===== src/rtl/motor_pwm_driver.sv =====
// -----------------------------------------------------------------------------
// motor_pwm_driver
//
// Dual-channel H-bridge PWM output stage. It sits after the overcurrent
// protection block and turns that block's per-channel enables, together with
// the duty and direction commands, into the four bridge gate inputs.
//
// A single free-running counter is shared by both channels. Each channel
// latches its duty command when the counter wraps, so a period is never
// glitched mid-way. Each channel runs its own OFF / DEAD / RUN state machine.
// Every entry into RUN goes through a dead-time interval of DEAD_CYC cycles
// with both bridge inputs low. Dropping the enable forces the channel off on
// the next edge.
//
// Parameters:
//   CNT_W     PWM counter width; the PWM period is 2**CNT_W clk cycles.
//   DEAD_CYC  dead-time length in clk cycles; must be at least 1.
//
// Ports:
//   clk            system clock; all state changes on its rising edge
//   rst_n          synchronous active-low reset
//   ena, enb       channel enables from the overcurrent block (1 = may drive)
//   duty_a/_b      duty command, in on-cycles per period
//   dir_a/_b       direction command (1 = forward, 0 = reverse)
//   a_in1, a_in2   channel A bridge inputs (registered)
//   b_in1, b_in2   channel B bridge inputs (registered)
//   busy_a/_b      channel is in dead time (registered)
// -----------------------------------------------------------------------------
module motor_pwm_driver #(
    parameter int unsigned CNT_W    = 8,
    parameter int unsigned DEAD_CYC = 16
) (
    input  logic             clk,
    input  logic             rst_n,
    input  logic             ena,
    input  logic             enb,
    input  logic [CNT_W-1:0] duty_a,
    input  logic [CNT_W-1:0] duty_b,
    input  logic             dir_a,
    input  logic             dir_b,
    output logic             a_in1,
    output logic             a_in2,
    output logic             b_in1,
    output logic             b_in2,
    output logic             busy_a,
    output logic             busy_b
);

    // Wide enough to hold DEAD_CYC itself.
    localparam int unsigned TMR_W = (DEAD_CYC < 1) ? 1 : $clog2(DEAD_CYC + 1);
    localparam logic [TMR_W-1:0] TMR_LOAD = TMR_W'(DEAD_CYC);
    localparam logic [TMR_W-1:0] TMR_ONE  = TMR_W'(1);
    localparam int unsigned NCH = 2;

    typedef enum logic [1:0] {
        StOff  = 2'd0,
        StDead = 2'd1,
        StRun  = 2'd2
    } state_e;

    // Channel index 0 is A, 1 is B.
    logic [NCH-1:0] en_in;
    logic [NCH-1:0] dir_in;
    logic [CNT_W-1:0] duty_in [NCH];

    assign en_in      = {enb, ena};
    assign dir_in     = {dir_b, dir_a};
    assign duty_in[0] = duty_a;
    assign duty_in[1] = duty_b;

    // State
    logic [CNT_W-1:0] cnt_q, cnt_d;
    logic [CNT_W-1:0] duty_lat_q [NCH];
    logic [CNT_W-1:0] duty_lat_d [NCH];
    logic [NCH-1:0]   active_dir_q, active_dir_d;
    logic [NCH-1:0]   dir_prev_q, dir_prev_d;
    state_e           state_q [NCH];
    state_e           state_d [NCH];
    logic [TMR_W-1:0] timer_q [NCH];
    logic [TMR_W-1:0] timer_d [NCH];
    logic [NCH-1:0]   in1_q, in1_d;
    logic [NCH-1:0]   in2_q, in2_d;
    logic [NCH-1:0]   busy_q, busy_d;

    logic             cnt_wrap;
    logic [NCH-1:0]   pwm;

    // -------------------------------------------------------------------------
    // Shared counter and duty latches
    // -------------------------------------------------------------------------
    always_comb begin
        cnt_wrap = (cnt_q == {CNT_W{1'b1}});
        cnt_d    = cnt_q + 1'b1;
        for (int ch = 0; ch < NCH; ch++) begin
            // Only take a new duty on the wrap edge so the whole period uses one value.
            duty_lat_d[ch] = cnt_wrap ? duty_in[ch] : duty_lat_q[ch];
            // A latched duty of all-ones still leaves the last count low.
            pwm[ch]        = (cnt_q < duty_lat_q[ch]);
        end
    end

    // -------------------------------------------------------------------------
    // Per-channel state machine and output next-state
    // -------------------------------------------------------------------------
    always_comb begin
        for (int ch = 0; ch < NCH; ch++) begin
            state_d[ch]      = state_q[ch];
            timer_d[ch]      = timer_q[ch];
            active_dir_d[ch] = active_dir_q[ch];
            dir_prev_d[ch]   = dir_in[ch];

            if (!en_in[ch]) begin
                // Losing the enable beats any other event, including a reversal.
                state_d[ch] = StOff;
                timer_d[ch] = '0;
            end else begin
                case (state_q[ch])
                    StOff: begin
                        state_d[ch] = StDead;
                        timer_d[ch] = TMR_LOAD;
                    end
                    StDead: begin
                        if (dir_in[ch] != dir_prev_q[ch]) begin
                            // Direction moved again: restart the full dead time.
                            timer_d[ch] = TMR_LOAD;
                        end else if (timer_q[ch] <= TMR_ONE) begin
                            state_d[ch]      = StRun;
                            timer_d[ch]      = '0;
                            active_dir_d[ch] = dir_in[ch];
                        end else begin
                            timer_d[ch] = timer_q[ch] - 1'b1;
                        end
                    end
                    StRun: begin
                        if (dir_in[ch] != active_dir_q[ch]) begin
                            state_d[ch] = StDead;
                            timer_d[ch] = TMR_LOAD;
                        end
                    end
                    default: begin
                        state_d[ch] = StOff;
                        timer_d[ch] = '0;
                    end
                endcase
            end

            // Outputs follow the state being entered, so a forced-off or a
            // reversal shows as 00 on the very edge that takes effect. Only one
            // of in1/in2 can ever be set since active_dir selects exactly one.
            in1_d[ch]  = (state_d[ch] == StRun) &&  active_dir_d[ch] && pwm[ch];
            in2_d[ch]  = (state_d[ch] == StRun) && !active_dir_d[ch] && pwm[ch];
            busy_d[ch] = (state_d[ch] == StDead);
        end
    end

    // -------------------------------------------------------------------------
    // Registers
    // -------------------------------------------------------------------------
    always_ff @(posedge clk) begin
        if (!rst_n) begin
            cnt_q        <= '0;
            active_dir_q <= '1;
            dir_prev_q   <= '1;
            in1_q        <= '0;
            in2_q        <= '0;
            busy_q       <= '0;
            for (int ch = 0; ch < NCH; ch++) begin
                duty_lat_q[ch] <= '0;
                state_q[ch]    <= StOff;
                timer_q[ch]    <= '0;
            end
        end else begin
            cnt_q        <= cnt_d;
            active_dir_q <= active_dir_d;
            dir_prev_q   <= dir_prev_d;
            in1_q        <= in1_d;
            in2_q        <= in2_d;
            busy_q       <= busy_d;
            for (int ch = 0; ch < NCH; ch++) begin
                duty_lat_q[ch] <= duty_lat_d[ch];
                state_q[ch]    <= state_d[ch];
                timer_q[ch]    <= timer_d[ch];
            end
        end
    end

    assign a_in1  = in1_q[0];
    assign a_in2  = in2_q[0];
    assign b_in1  = in1_q[1];
    assign b_in2  = in2_q[1];
    assign busy_a = busy_q[0];
    assign busy_b = busy_q[1];

endmodule


===== config.mk =====
export PLATFORM = asap7
export DESIGN_NAME = motor_pwm_driver
export DESIGN_NICKNAME = d
export VERILOG_FILES = /design/src/rtl/motor_pwm_driver.sv
export SDC_FILE = /design/constraint.sdc
export NUM_CORES = 1
export LEC_CHECK = 0
export BUFFER_PORTS_ARGS = -buffer_cell BUFx2_ASAP7_75t_R
export CORE_ASPECT_RATIO = 1.1
export CORE_MARGIN = 1
export CORE_UTILIZATION = 58
export CORNER = TC
export DETAILED_ROUTE_END_ITERATION = 8
export PLACE_DENSITY = 0.83
export SYNTH_ARGS = -nofsm -noshare
export SYNTH_HDL_FRONTEND = slang
export SYNTH_SLANG_ARGS = --single-unit

===== constraint.sdc =====
# times in ps, capacitances in fF
create_clock -name clk -period 400 [get_ports clk]
set_clock_uncertainty 5 [all_clocks]
set_input_delay 80 -clock clk [delete_from_list [all_inputs] [get_ports clk]]
set_output_delay 80 -clock clk [all_outputs]
set_load 1 [all_outputs]

# [Yosys cells after proc, flatten, opt, wreduce, memory -nomap -nowiden]
# Memory sizes are Yosys's and may differ from the RTL's.
# Cells that the tools add are included.
[totals] mem_bits_rw=30 register_bits=18 inputBits=22 n_memories=3 output_inout_bits=6
[mem_list] memory="duty_lat_q" depth=2 word_bits=8 rd=2 rd_clocked_by_memory_dff=0 write_ports=2 line_no="73" text="logic [CNT_W-1:0] duty_lat_q [NCH];"
[mem_list] memory="timer_q" depth=2 word_bits=5 rd=2 rd_clocked_by_memory_dff=0 write_ports=2 line_no="79" text="logic [TMR_W-1:0] timer_q [NCH];"
[mem_list] memory="state_q" depth=2 word_bits=2 rd=2 rd_clocked_by_memory_dff=0 write_ports=2 line_no="77" text="state_e state_q [NCH];"
[classes] eq_ne=13 addsub=3 n_reduce_logical=12 n_lt_le_gt_ge=4 bitwise=6 n_mux=38
[ops] operator="$mux 5" n=10
[ops] operator="$mux 8" n=4
[ops] operator="$pmux 5 s3" n=2
[ops] operator="$mux 2" n=10
[ops] operator="$lt 8x8->1" n=2
[ops] operator="$pmux 2 s3" n=2
[ops] operator="$le 5x1->1 const B" n=2
[ops] operator="$mux 1" n=10
[ops] operator="$sub 5x1->5 const B" n=2
[ops] operator="$add 8x1->8 const B" n=1
[ops] operator="$eq 2x1->1 const B" n=4
[ops] operator="$eq 2x2->1 const B" n=4
[ops] operator="$eq 8x8->1 const B" n=1
[ops] operator="$logic_and 1x1->1" n=8
[ops] operator="$or 1x1->1" n=6
[ops] operator="$logic_not 2->1" n=2
[ops] operator="$ne 1x1->1" n=4
[ops] operator="$logic_not 1->1" n=2

# [Longest topological paths before layout]
# Gate-level depths: netlist (run 1).
[depth] ltp_word=8 ltp_mapped=8 depth_no_buf=6

# [Worst setup path before layout (run 1)]
# Ideal clock, no wire load.
[synth_timing] path_type="register to register" start="register cnt_q[1]" end="memory duty_lat_q[0][7]" period_less_slack_ps=309.9 slack_ps=90.1 path_stages_with_launch=9 arrival_ps=284.8 required_time_ps=374.9 path_cell_list="DFFHQNx1 > OR3x1 > OR2x2 > OR3x1 > OR3x1 > BUFx6f > BUFx6f > NAND2x1 > OA211x2"
[synth_lines] element="start, declared" line_no="72" text="logic [CNT_W-1:0] cnt_q, cnt_d;"
[synth_lines] element="start signal, assigned" line_no="173" text="cnt_q <= cnt_d;"
[synth_lines] element="end, declared" line_no="73"

==> metrics.yaml, run 1 <==
final_layout:
  area_growth_pct: 10.5
  antennaDiodeCount: 0
  utilization_pct: 66.8
  final_nets: 290
  drive_above_1_share_pct: 34.9
  filler_cell_count: 280
global_route:
  grt.overflow.total: 0
  grt_pass1_wl_um: 765
  grt_usage_pct: 6.64
  grt_max_degree: 35
  first_global_vias: 1926
sta:
  setup_viol: 0
  worstMarginPinSlew_ps: 120
  finalSetupTns_ps: 0
  max_freq_mhz: 2930
  rsz0062_at_grt: "no"
  hold_slack_ps: 40.3
  relSlewSlack_pct: 62.5
  slew_viol_final: 0
  timing.final.crit_period_ps: 341
  min_period_over_period_pct: 85.3
  hold_viol: 0
critical_path:
  worstSetupPathType: "flip-flop to flip-flop"
  required_ps: 438
  crit_family: "simple AND/OR/NAND/NOR gates"
  path_cells: "OR3x1, OR2x2, OR3x1, OR3x1, BUFx3, NAND2x1, OA211x2"
  worstPathBufferInverterCount: 1
  max_stage_delay_ps: 72
  critPathMostFrequentCell: "OR3x1"
  worstSetupEndpointType: "flip-flop"
  cp-start-kind: "flip-flop"
  cp_max_fo: 33
  arrival_ps: 379
  crit_slowest_cell: "DFFHQNx1"
logic_synthesis:
  ys_seq_area_share_pct: 41.8
  synthDistinctLibCells: 30
  synth_area_per_cell_um2: 0.132
  ys_warn_count: 1
  yosys_register_bits: 46
  synthCells: 243
  syn_nets: 265
  netlist_area_um2: 32.1
cts:
  htreeDepth: 2
  ctsHoldBuffers: 0
  cts_setup_buffers: 0
  cts_max_path_buffers: 2
  cts_resized: 0
  root_buffer: "BUFx2"
  clock_latency_ps: 56
  cts_sinks: 46
  clk_pin_slew_worst_paths_ps: 41
  cts_buffers: 5
  cts_tree: "built"
power_and_ir_drop:
  p_per_area_mw_per_mm2: 6690
  p_total_mw: 0.237
  vdd_drop_max_mv: 1.57
  p_leak_nw: 33.6
worst_hold_path:
  hold_class: "primary input to flip-flop"
drt:
  m2_length_um: 182
  ant_nets: 0
  avgRoutedWirePerCell_um: 1.37
  vias: 2031
  wl_m4_um: 39
  initialDrtViolationCount: 39
  via_per_inst: 6.25
  first_pass_iters: 4
  routed_wl_um: 445
  wl_m3_um: 206
  detail_route.drc_violations: 0
die:
  initial_core_util_pct: 60.4
  coreArea_um2: 53.1
  die_h_um: 9.80
  ios: 28
  rows: 28
  die_w_um: 9.09
  die-area_um2: 89.0
placement:
  portBuffers: 27
  place_congestion: 0.547
  dp_hpwl_um: 332
status:
  status: "finished clean"
flow_run:
  maxCapViolCount: 0
## layout by cell type, fill, tap and decap left out, types with 2 or more instances in the layout
cell / n
NAND2x1: 34
NOR2x1: 4
AND4x1: 4
OAI21x1: 5
OA211x2: 20
XOR2x2: 6
OR3x1: 9
AND3x1: 14
AOI21x1: 3
AO22x1: 4
OR2x2: 2
INVx1: 35
AND2x2: 9
OA21x2: 8
BUFx2: 33
OA222x2: 3
AO21x1: 11
MAJx2: 2
DFFHQNx1: 46
XNOR2x2: 7
## synthesized netlist by cell type
library cell   n  area, um^2
NOR2x1         4       0.350
AND4x1         4       0.408
AND5x1         1       0.117
XOR2x2         6       0.962
BUFx6f         2       0.292
AND2x2         9       0.787
OR4x1          1       0.102
AO21x1        11       0.962
OA22x2         1       0.146
AND3x1        14        1.22
DFFHQNx1      46        13.4
MAJx2          2       0.262
AO221x1        1       0.146
OA211x2       20        2.33
INVx1         35        1.53
BUFx2          6       0.437
NAND2x1       34        2.97
OR2x2          2       0.175
BUFx12f        1       0.262
OR5x1          1       0.117
AOI21x1        3       0.350
AO22x1         4       0.525
AO32x1         1       0.117
OAI21x1        5       0.583
OA21x2         8       0.816
OA222x2        3       0.525
BUFx3          1      0.0875
OR3x1          9       0.787
OAI22x1        1       0.146
XNOR2x2        7        1.12
## final timing paths
check,depth (start not counted),start,to,slack [ps]
min,3,dir_b,dir_prev_q[1],40
min reg2reg,1,timer_q[0][9],timer_q[0][9],48
max reg2reg,7,cnt_q[1],duty_lat_q[0][6],59
max,7,cnt_q[1],duty_lat_q[0][6],59
## through the flow
step / worst slack, ps / instances / area, um^2
after floorplan: 90.1 / 243 / 32.1
after global placement: 63.8 / 317 / 34.7
final: 59.0 / 325 / 35.4
after detailed placement: 64.2 / 317 / 34.7
after global routing: 49.9 / 325 / 35.4
after CTS: 62.0 / 325 / 35.4
## final cells by class
| type | count | area [um^2] | share of cell area [%] |
|---|---|---|---|
| repair buffers | 28 | 2.06 | 5.80 |
| multi-input cells | 152 | 16.0 | 45.3 |
| flip-flops and latches | 46 | 13.4 | 37.9 |
| well taps | 56 | 1.63 | 4.61 |
| clock buffers | 8 | 0.758 | 2.14 |
| inverters | 35 | 1.53 | 4.32 |
## worst register-to-register path, stage by stage (launching register included)
cell      delay, ps
DFFHQNx1         72
OR3x1            46
OR2x2            32
OR3x1            40
OR3x1            33
BUFx3            46
NAND2x1          29
OA211x2          29
## power breakdown
part           internal, mW  switching [mW]
logic                0.0121          0.0109
registers             0.139         0.00309
clock network        0.0302          0.0420
total                 0.181          0.0560
## state kept, by name, summed over array words and instances, names as in the netlist
name          flops
state_q           3
timer_q          10
duty_lat_q       16
cnt_q             8
busy_q            1
in1_q             2
dir_prev_q        2
active_dir_q      2
in2_q             2
## cell families after synthesis
| group | after synthesis | share of synthesized area, % |
|---|---|---|
| fa+ha+maj | 2 | 0.819 |
| xor+xnor | 13 | 6.50 |
| flops | 46 | 41.8 |
| compound gates | 58 | 20.7 |
| buf+inv | 45 | 8.14 |
| simple gates | 79 | 22.0 |
## routing by layer
layer	vias to the layer above	GRT usage, %	part of all wire [%]
M7	-	0	0
M6	0	0	0
M5	0	2.51	3.6
M4	18	3.26	8.8
M3	82	12.6	46
M2	1060	14.3	41
M1	871	-	-
Note: power is estimated with default switching activity, not from simulation.
==> run 2, diff against run 1 <==
--- a/config.mk
+++ b/config.mk
@@ -11,6 +11,7 @@
 export CORE_UTILIZATION = 58
 export CORNER = TC
 export DETAILED_ROUTE_END_ITERATION = 8
+export GPL_TIMING_DRIVEN = 0
 export PLACE_DENSITY = 0.83
 export SYNTH_ARGS = -nofsm -noshare
 export SYNTH_HDL_FRONTEND = slang
==> constraint.sdc (replaced) <==
# times in ps, capacitances in fF
create_clock -name clk -period 320 [get_ports clk]
set_clock_uncertainty 5 [all_clocks]
set_input_delay 64 -clock clk [delete_from_list [all_inputs] [get_ports clk]]
set_output_delay 64 -clock clk [all_outputs]
set_load 1 [all_outputs]
==> run 2 against run 1 <==
  * Utilization is 2.7 points higher
  * Maximum frequency is 11% higher
  * Register-to-register slack worse by 46 ps
  * Sequential share of layout area is 1.5 points lower
  * Final area is 4.0% higher
  * First-iteration DRC count is 2.6% higher
  * Non-clock buffer count is 13 higher
==> metrics.yaml, run 2 (same netlist as run 1, synthesis figures left out) <==
power_and_ir_drop:
  p_per_area_mw_per_mm2: 8320
  p_leak_nw: 36.7
  p_total_mw: 0.307
  vdd_drop_max_mv: 2.44
cts:
  ctsHoldBuffers: 0
  cts_sinks: 46
  clock_latency_ps: 56
  htreeDepth: 2
  root_buffer: "BUFx2"
  clk_pin_slew_worst_paths_ps: 43
  cts_tree: "built"
  cts_buffers: 5
  cts_max_path_buffers: 2
sta:
  hold_viol: 0
  slew_viol_final: 0
  hold_slack_ps: 23.8
  min_period_over_period_pct: 95.9
  worstMarginPinSlew_ps: 53.5
  rsz0062_at_grt: "no"
  relSlewSlack_pct: 83.3
  setup_viol: 0
  max_freq_mhz: 3260
  timing.final.crit_period_ps: 307
  worst_slack_ps: 13.0
  finalSetupTns_ps: 0
critical_path:
  reg2reg_depth: 8
  critPathMostFrequentCell: "OR3x1"
  required_ps: 360
  path_cells: "OR3x1, OR2x2, OR3x1, OR3x1, BUFx6f, BUFx6f, NAND2x1, OA211x2"
  crit_slowest_cell: "DFFHQNx1"
  cp-start-kind: "flip-flop"
  arrival_ps: 347
  worstSetupPathType: "flip-flop to flip-flop"
  worstSetupEndpointType: "flip-flop"
  cp_max_fo: 10
  max_stage_delay_ps: 62
drt:
  via_per_inst: 6.14
  vias: 2076
  initialDrtViolationCount: 40
  first_pass_iters: 4
  ant_nets: 0
  avgRoutedWirePerCell_um: 1.44
  routed_wl_um: 486
  detail_route.drc_violations: 0
status:
  status: "finished clean"
final_layout:
  antennaDiodeCount: 0
  final_cell_mix: "DFFHQNx1 (46), BUFx2 (38), INVx1 (35)"
  largest_register_ffs: 16
  top_register: "duty_lat_q"
  area_growth_pct: 15.0
  drive_above_1_share_pct: 37.9
  reg_top3: "duty_lat_q (16), timer_q (10), cnt_q (8)"
  final_nets: 303
  fin_area_um2: 36.9
  mostFrequentLayoutCell: "DFFHQNx1"
worst_hold_path:
  holdPathStages: 3
  hold_class: "primary input to flip-flop"
die:
  rows: 28
  die_w_um: 9.09
  coreArea_um2: 53.1
  initial_core_util_pct: 60.4
  die-area_um2: 89.0
  ios: 28
  die_h_um: 9.80
placement:
  post-place-ws_ps: -5.77
  place_congestion: 0.526
  portBuffers: 27
  dp_hpwl_um: 372
  place_area_um2: 35.7
global_route:
  first_global_vias: 1992
  grt.overflow.total: 0
  grt_max_degree: 15
  grt_pass1_wl_um: 811
  grt_usage_pct: 7.09
flow_run:
  maxCapViolCount: 0
## run 2: cell types whose count changed in the layout (fill, tap and decap cells not counted), sizes merged
| cell | before | now |
|---|---|---|
| BUF | 36 | 48 |
| INV | 35 | 36 |
## run 2: worst max-delay path, delay by kind of cell, from the launching register on
kind | cells | cell delay (ps)
buffers and inverters | 2 | 45
AND/OR/NAND/NOR | 5 | 151
flip-flops | 1 | 62
AO/OA/AOI/OAI | 1 | 27
## run 2: worst paths after layout
| path | start | endpoint | slack, ps |
|---|---|---|---|
| setup reg to reg | cnt_q[0] | duty_lat_q[0][8] | 13 |
| hold / removal | dir_a | dir_prev_q[0] | 24 |
| hold reg to reg | timer_q[0][9] | timer_q[0][9] | 48 |
| setup / recovery | cnt_q[0] | duty_lat_q[0][8] | 13 |
## run 2: metal layers
layer / routed length (um) / GRT usage, % / up-vias
M7: 0 / 0 / -
M6: 0 / 0 / 0
M5: 13 / 2.41 / 0
M4: 34 / 3.07 / 15
M3: 238 / 13.9 / 76
M2: 199 / 15.4 / 1088
M1: - / - / 897
## run 2: timing repair
item / in CTS / in global routing
pin swaps: 0 / 1
endpoints found under the setup margin: 13 / 13
gates cloned: 0 / 0
setup buffers: 3 / 1
gates resized for setup: 0 / 0
## run 2: layout make-up
type                    instances  area, um^2
plain buffers                  10        1.08
clock buffers                   7       0.773
clock inverters                 1      0.0729
fillers                       302        16.2
inverters                      35        1.53
multi-input cells             152        16.0
flip-flops and latches         46        13.4
well taps                      56        1.63
repair buffers                 31        2.32
## run 2: report_power, final
| part | internal (mW) | switching (mW) | leakage, nW | total (mW) |
|---|---|---|---|---|
| Sequential | 0.173 | 0.00325 | 10.1 | 0.177 |
| Clock | 0.0434 | 0.0552 | 1.03 | 0.0986 |
| Combinational | 0.0167 | 0.0148 | 25.5 | 0.0315 |
## run 2: through the flow
step,util (%),cells
final,69.5,338
after global routing,69.5,338
after CTS,69.3,337
after detailed placement,67.2,326
after global placement,67.2,326
after floorplan,-,243
==> run 3, diff against run 2 <==
--- a/config.mk
+++ b/config.mk
@@ -8,11 +8,11 @@
 export BUFFER_PORTS_ARGS = -buffer_cell BUFx2_ASAP7_75t_R
 export CORE_ASPECT_RATIO = 1.1
 export CORE_MARGIN = 1
-export CORE_UTILIZATION = 58
+export CORE_UTILIZATION = 50
 export CORNER = TC
 export DETAILED_ROUTE_END_ITERATION = 8
-export GPL_TIMING_DRIVEN = 0
-export PLACE_DENSITY = 0.83
+export PLACE_DENSITY = 0.73
+export SLEW_MARGIN = 20
 export SYNTH_ARGS = -nofsm -noshare
 export SYNTH_HDL_FRONTEND = slang
 export SYNTH_SLANG_ARGS = --single-unit
==> run 3 against run 2 <==
  * Critical path depth is 1 lower
  * Combinational power hardly changed
  * Largest cell class unchanged
  * Die area is 13% higher
  * Via count is 0.63% lower
  * Power is 2.7% lower
  * Largest power group unchanged
  * Setup slack better by 6.9 ps
  * Wire length is 0.41% lower
  * Final area is 1.5% lower
  * First-iteration DRC count is 15% lower
  * Hold slack worse by 6.6 ps
==> metrics.yaml, run 3 (same netlist as run 1, synthesis figures left out) <==
die:
  rows: 30
  initial_core_util_pct: 52.4
  die_w_um: 9.64
  coreArea_um2: 61.2
  die_h_um: 10.4
  die-area_um2: 100
  ios: 28
placement:
  dp_hpwl_um: 371
  post-place-ws_ps: 24.0
  place_congestion: 0.544
  portBuffers: 27
critical_path:
  worstPathBufferInverterCount: 1
  cp_max_fo: 33
  worstSetupPathType: "flip-flop to flip-flop"
  cp-start-kind: "flip-flop"
  arrival_ps: 341
  path_cells: "OR3x1, OR2x2, OR3x1, OR3x1, BUFx6f, NAND2x1, OA211x2"
  crit_family: "simple AND/OR/NAND/NOR gates"
  max_stage_delay_ps: 60
  crit_slowest_cell: "DFFHQNx1"
  required_ps: 361
  worstSetupEndpointType: "flip-flop"
  critPathMostFrequentCell: "OR3x1"
final_layout:
  final_cell_mix: "DFFHQNx1 (46), INVx1 (35), NAND2x1 (34)"
  final_nets: 298
  drive_above_1_share_pct: 36.8
  area_growth_pct: 13.2
  multiInputGateArea_um2: 16.0
  antennaDiodeCount: 0
  mostFrequentLayoutCell: "DFFHQNx1"
  filler_cell_count: 333
  reg_top3: "duty_lat_q (16), timer_q (10), cnt_q (8)"
  top_register: "duty_lat_q"
  final-seq-area_um2: 13.4
  largest_register_ffs: 16
power_and_ir_drop:
  p_per_area_mw_per_mm2: 8220
  vdd_drop_max_mv: 2.18
  p_leak_nw: 35.1
drt:
  via_per_inst: 6.12
  avgRoutedWirePerCell_um: 1.44
  initialDrtViolationCount: 34
  ant_nets: 0
  detail_route.drc_violations: 0
  routed_wl_um: 484
  first_pass_iters: 3
  vias: 2063
sta:
  finalSetupTns_ps: 0
  relSlewSlack_pct: 77.9
  max_freq_mhz: 3330
  worstMarginPinSlew_ps: 70.8
  rsz0062_at_grt: "no"
  setup_viol: 0
  worst_slack_ps: 20.0
  hold_viol: 0
  timing.final.crit_period_ps: 300
  min_period_over_period_pct: 93.8
  slew_viol_final: 0
cts:
  htreeDepth: 2
  cts_tree: "built"
  cts_sinks: 46
  cts_buffers: 5
  clk_pin_slew_worst_paths_ps: 42
  root_buffer: "BUFx2"
  clock_latency_ps: 56
  cts_max_path_buffers: 2
  cts_resized: 0
  ctsHoldBuffers: 0
  cts_setup_buffers: 0
global_route:
  grt_pass1_wl_um: 827
  grt.overflow.total: 0
  first_global_vias: 2044
  grt_max_degree: 34
  grt_usage_pct: 6.39
status:
  status: "finished clean"
worst_hold_path:
  hold_class: "primary input to flip-flop"
flow_run:
  maxCapViolCount: 0
[run 3: changes by cell type in the layout (fill, tap and decap cells not counted)]
cell / previous run / this run
BUFx2: 38 / 33
BUFx3: 5 / 8
BUFx10: 2 / 1
BUFx12f: 1 / 0
BUFx4f: 0 / 1
BUFx6f: 2 / 1
INVx3: 1 / 0
[run 3: layout make-up]
cell class | instances | share of cell area (%)
well taps | 60 | 4.82
repair buffers | 36 | 7.75
flip-flops and latches | 46 | 36.9
multi-input cells | 152 | 44.2
inverters | 35 | 4.22
clock buffers | 8 | 2.09
[run 3: worst paths after layout]
check | depth (start not counted) | from | slack [ps] | endpoint
worst max register to register | 7 | cnt_q[2] | 20 | duty_lat_q[0][2]
worst max-delay path | 7 | cnt_q[2] | 20 | duty_lat_q[0][2]
worst min register to register | 1 | timer_q[0][9] | 47 | timer_q[0][9]
worst min-delay path | 2 | rst_n | 17 | dir_prev_q[1]
[run 3: stage by stage]
| step | instance area (um^2) | total power, mW | cells | util [%] | hold slack [ps] |
|---|---|---|---|---|---|
| 4_1_cts | 36.3 | 0.300 | 337 | 59.3 | 16.5 |
| 3_5_place_dp | 35.5 | 0.216 | 329 | 58.0 | 48.4 |
| 6_report | 36.3 | 0.298 | 337 | 59.3 | 17.2 |
| 2_1_floorplan | 32.1 | 0.206 | 243 | - | 45.3 |
| 5_1_grt | 36.3 | 0.307 | 337 | 59.3 | 15.4 |
| 3_3_place_gp | 35.5 | 0.215 | 329 | 58.0 | 48.6 |
[run 3: worst reg2reg max path, stage delays in order, from the launching register on]
cell and delay [ps]:
DFFHQNx1 60, OR3x1 35, OR2x2 29, OR3x1 40, OR3x1 35, BUFx6f 32
NAND2x1 28, OA211x2 28
[run 3: per-layer routing]
metal	share of wire, %	track usage (%)	up-vias	routed length (um)
M1	-	-	887	-
M2	39	13.7	1082	190
M3	50	12.8	77	241
M4	7.4	2.39	17	36
M5	3.1	2.29	0	15
M6	0	0	0	0
M7	0	0	-	0
[run 3: where the power goes]
part / total (mW) / leakage [nW] / switching [mW] / internal, mW
clock: 0.0905 / 0.853 / 0.0527 / 0.0377
combinational: 0.0315 / 24.2 / 0.0150 / 0.0166
sequential: 0.176 / 10.1 / 0.00303 / 0.173
total: 0.298 / 35.1 / 0.0707 / 0.228
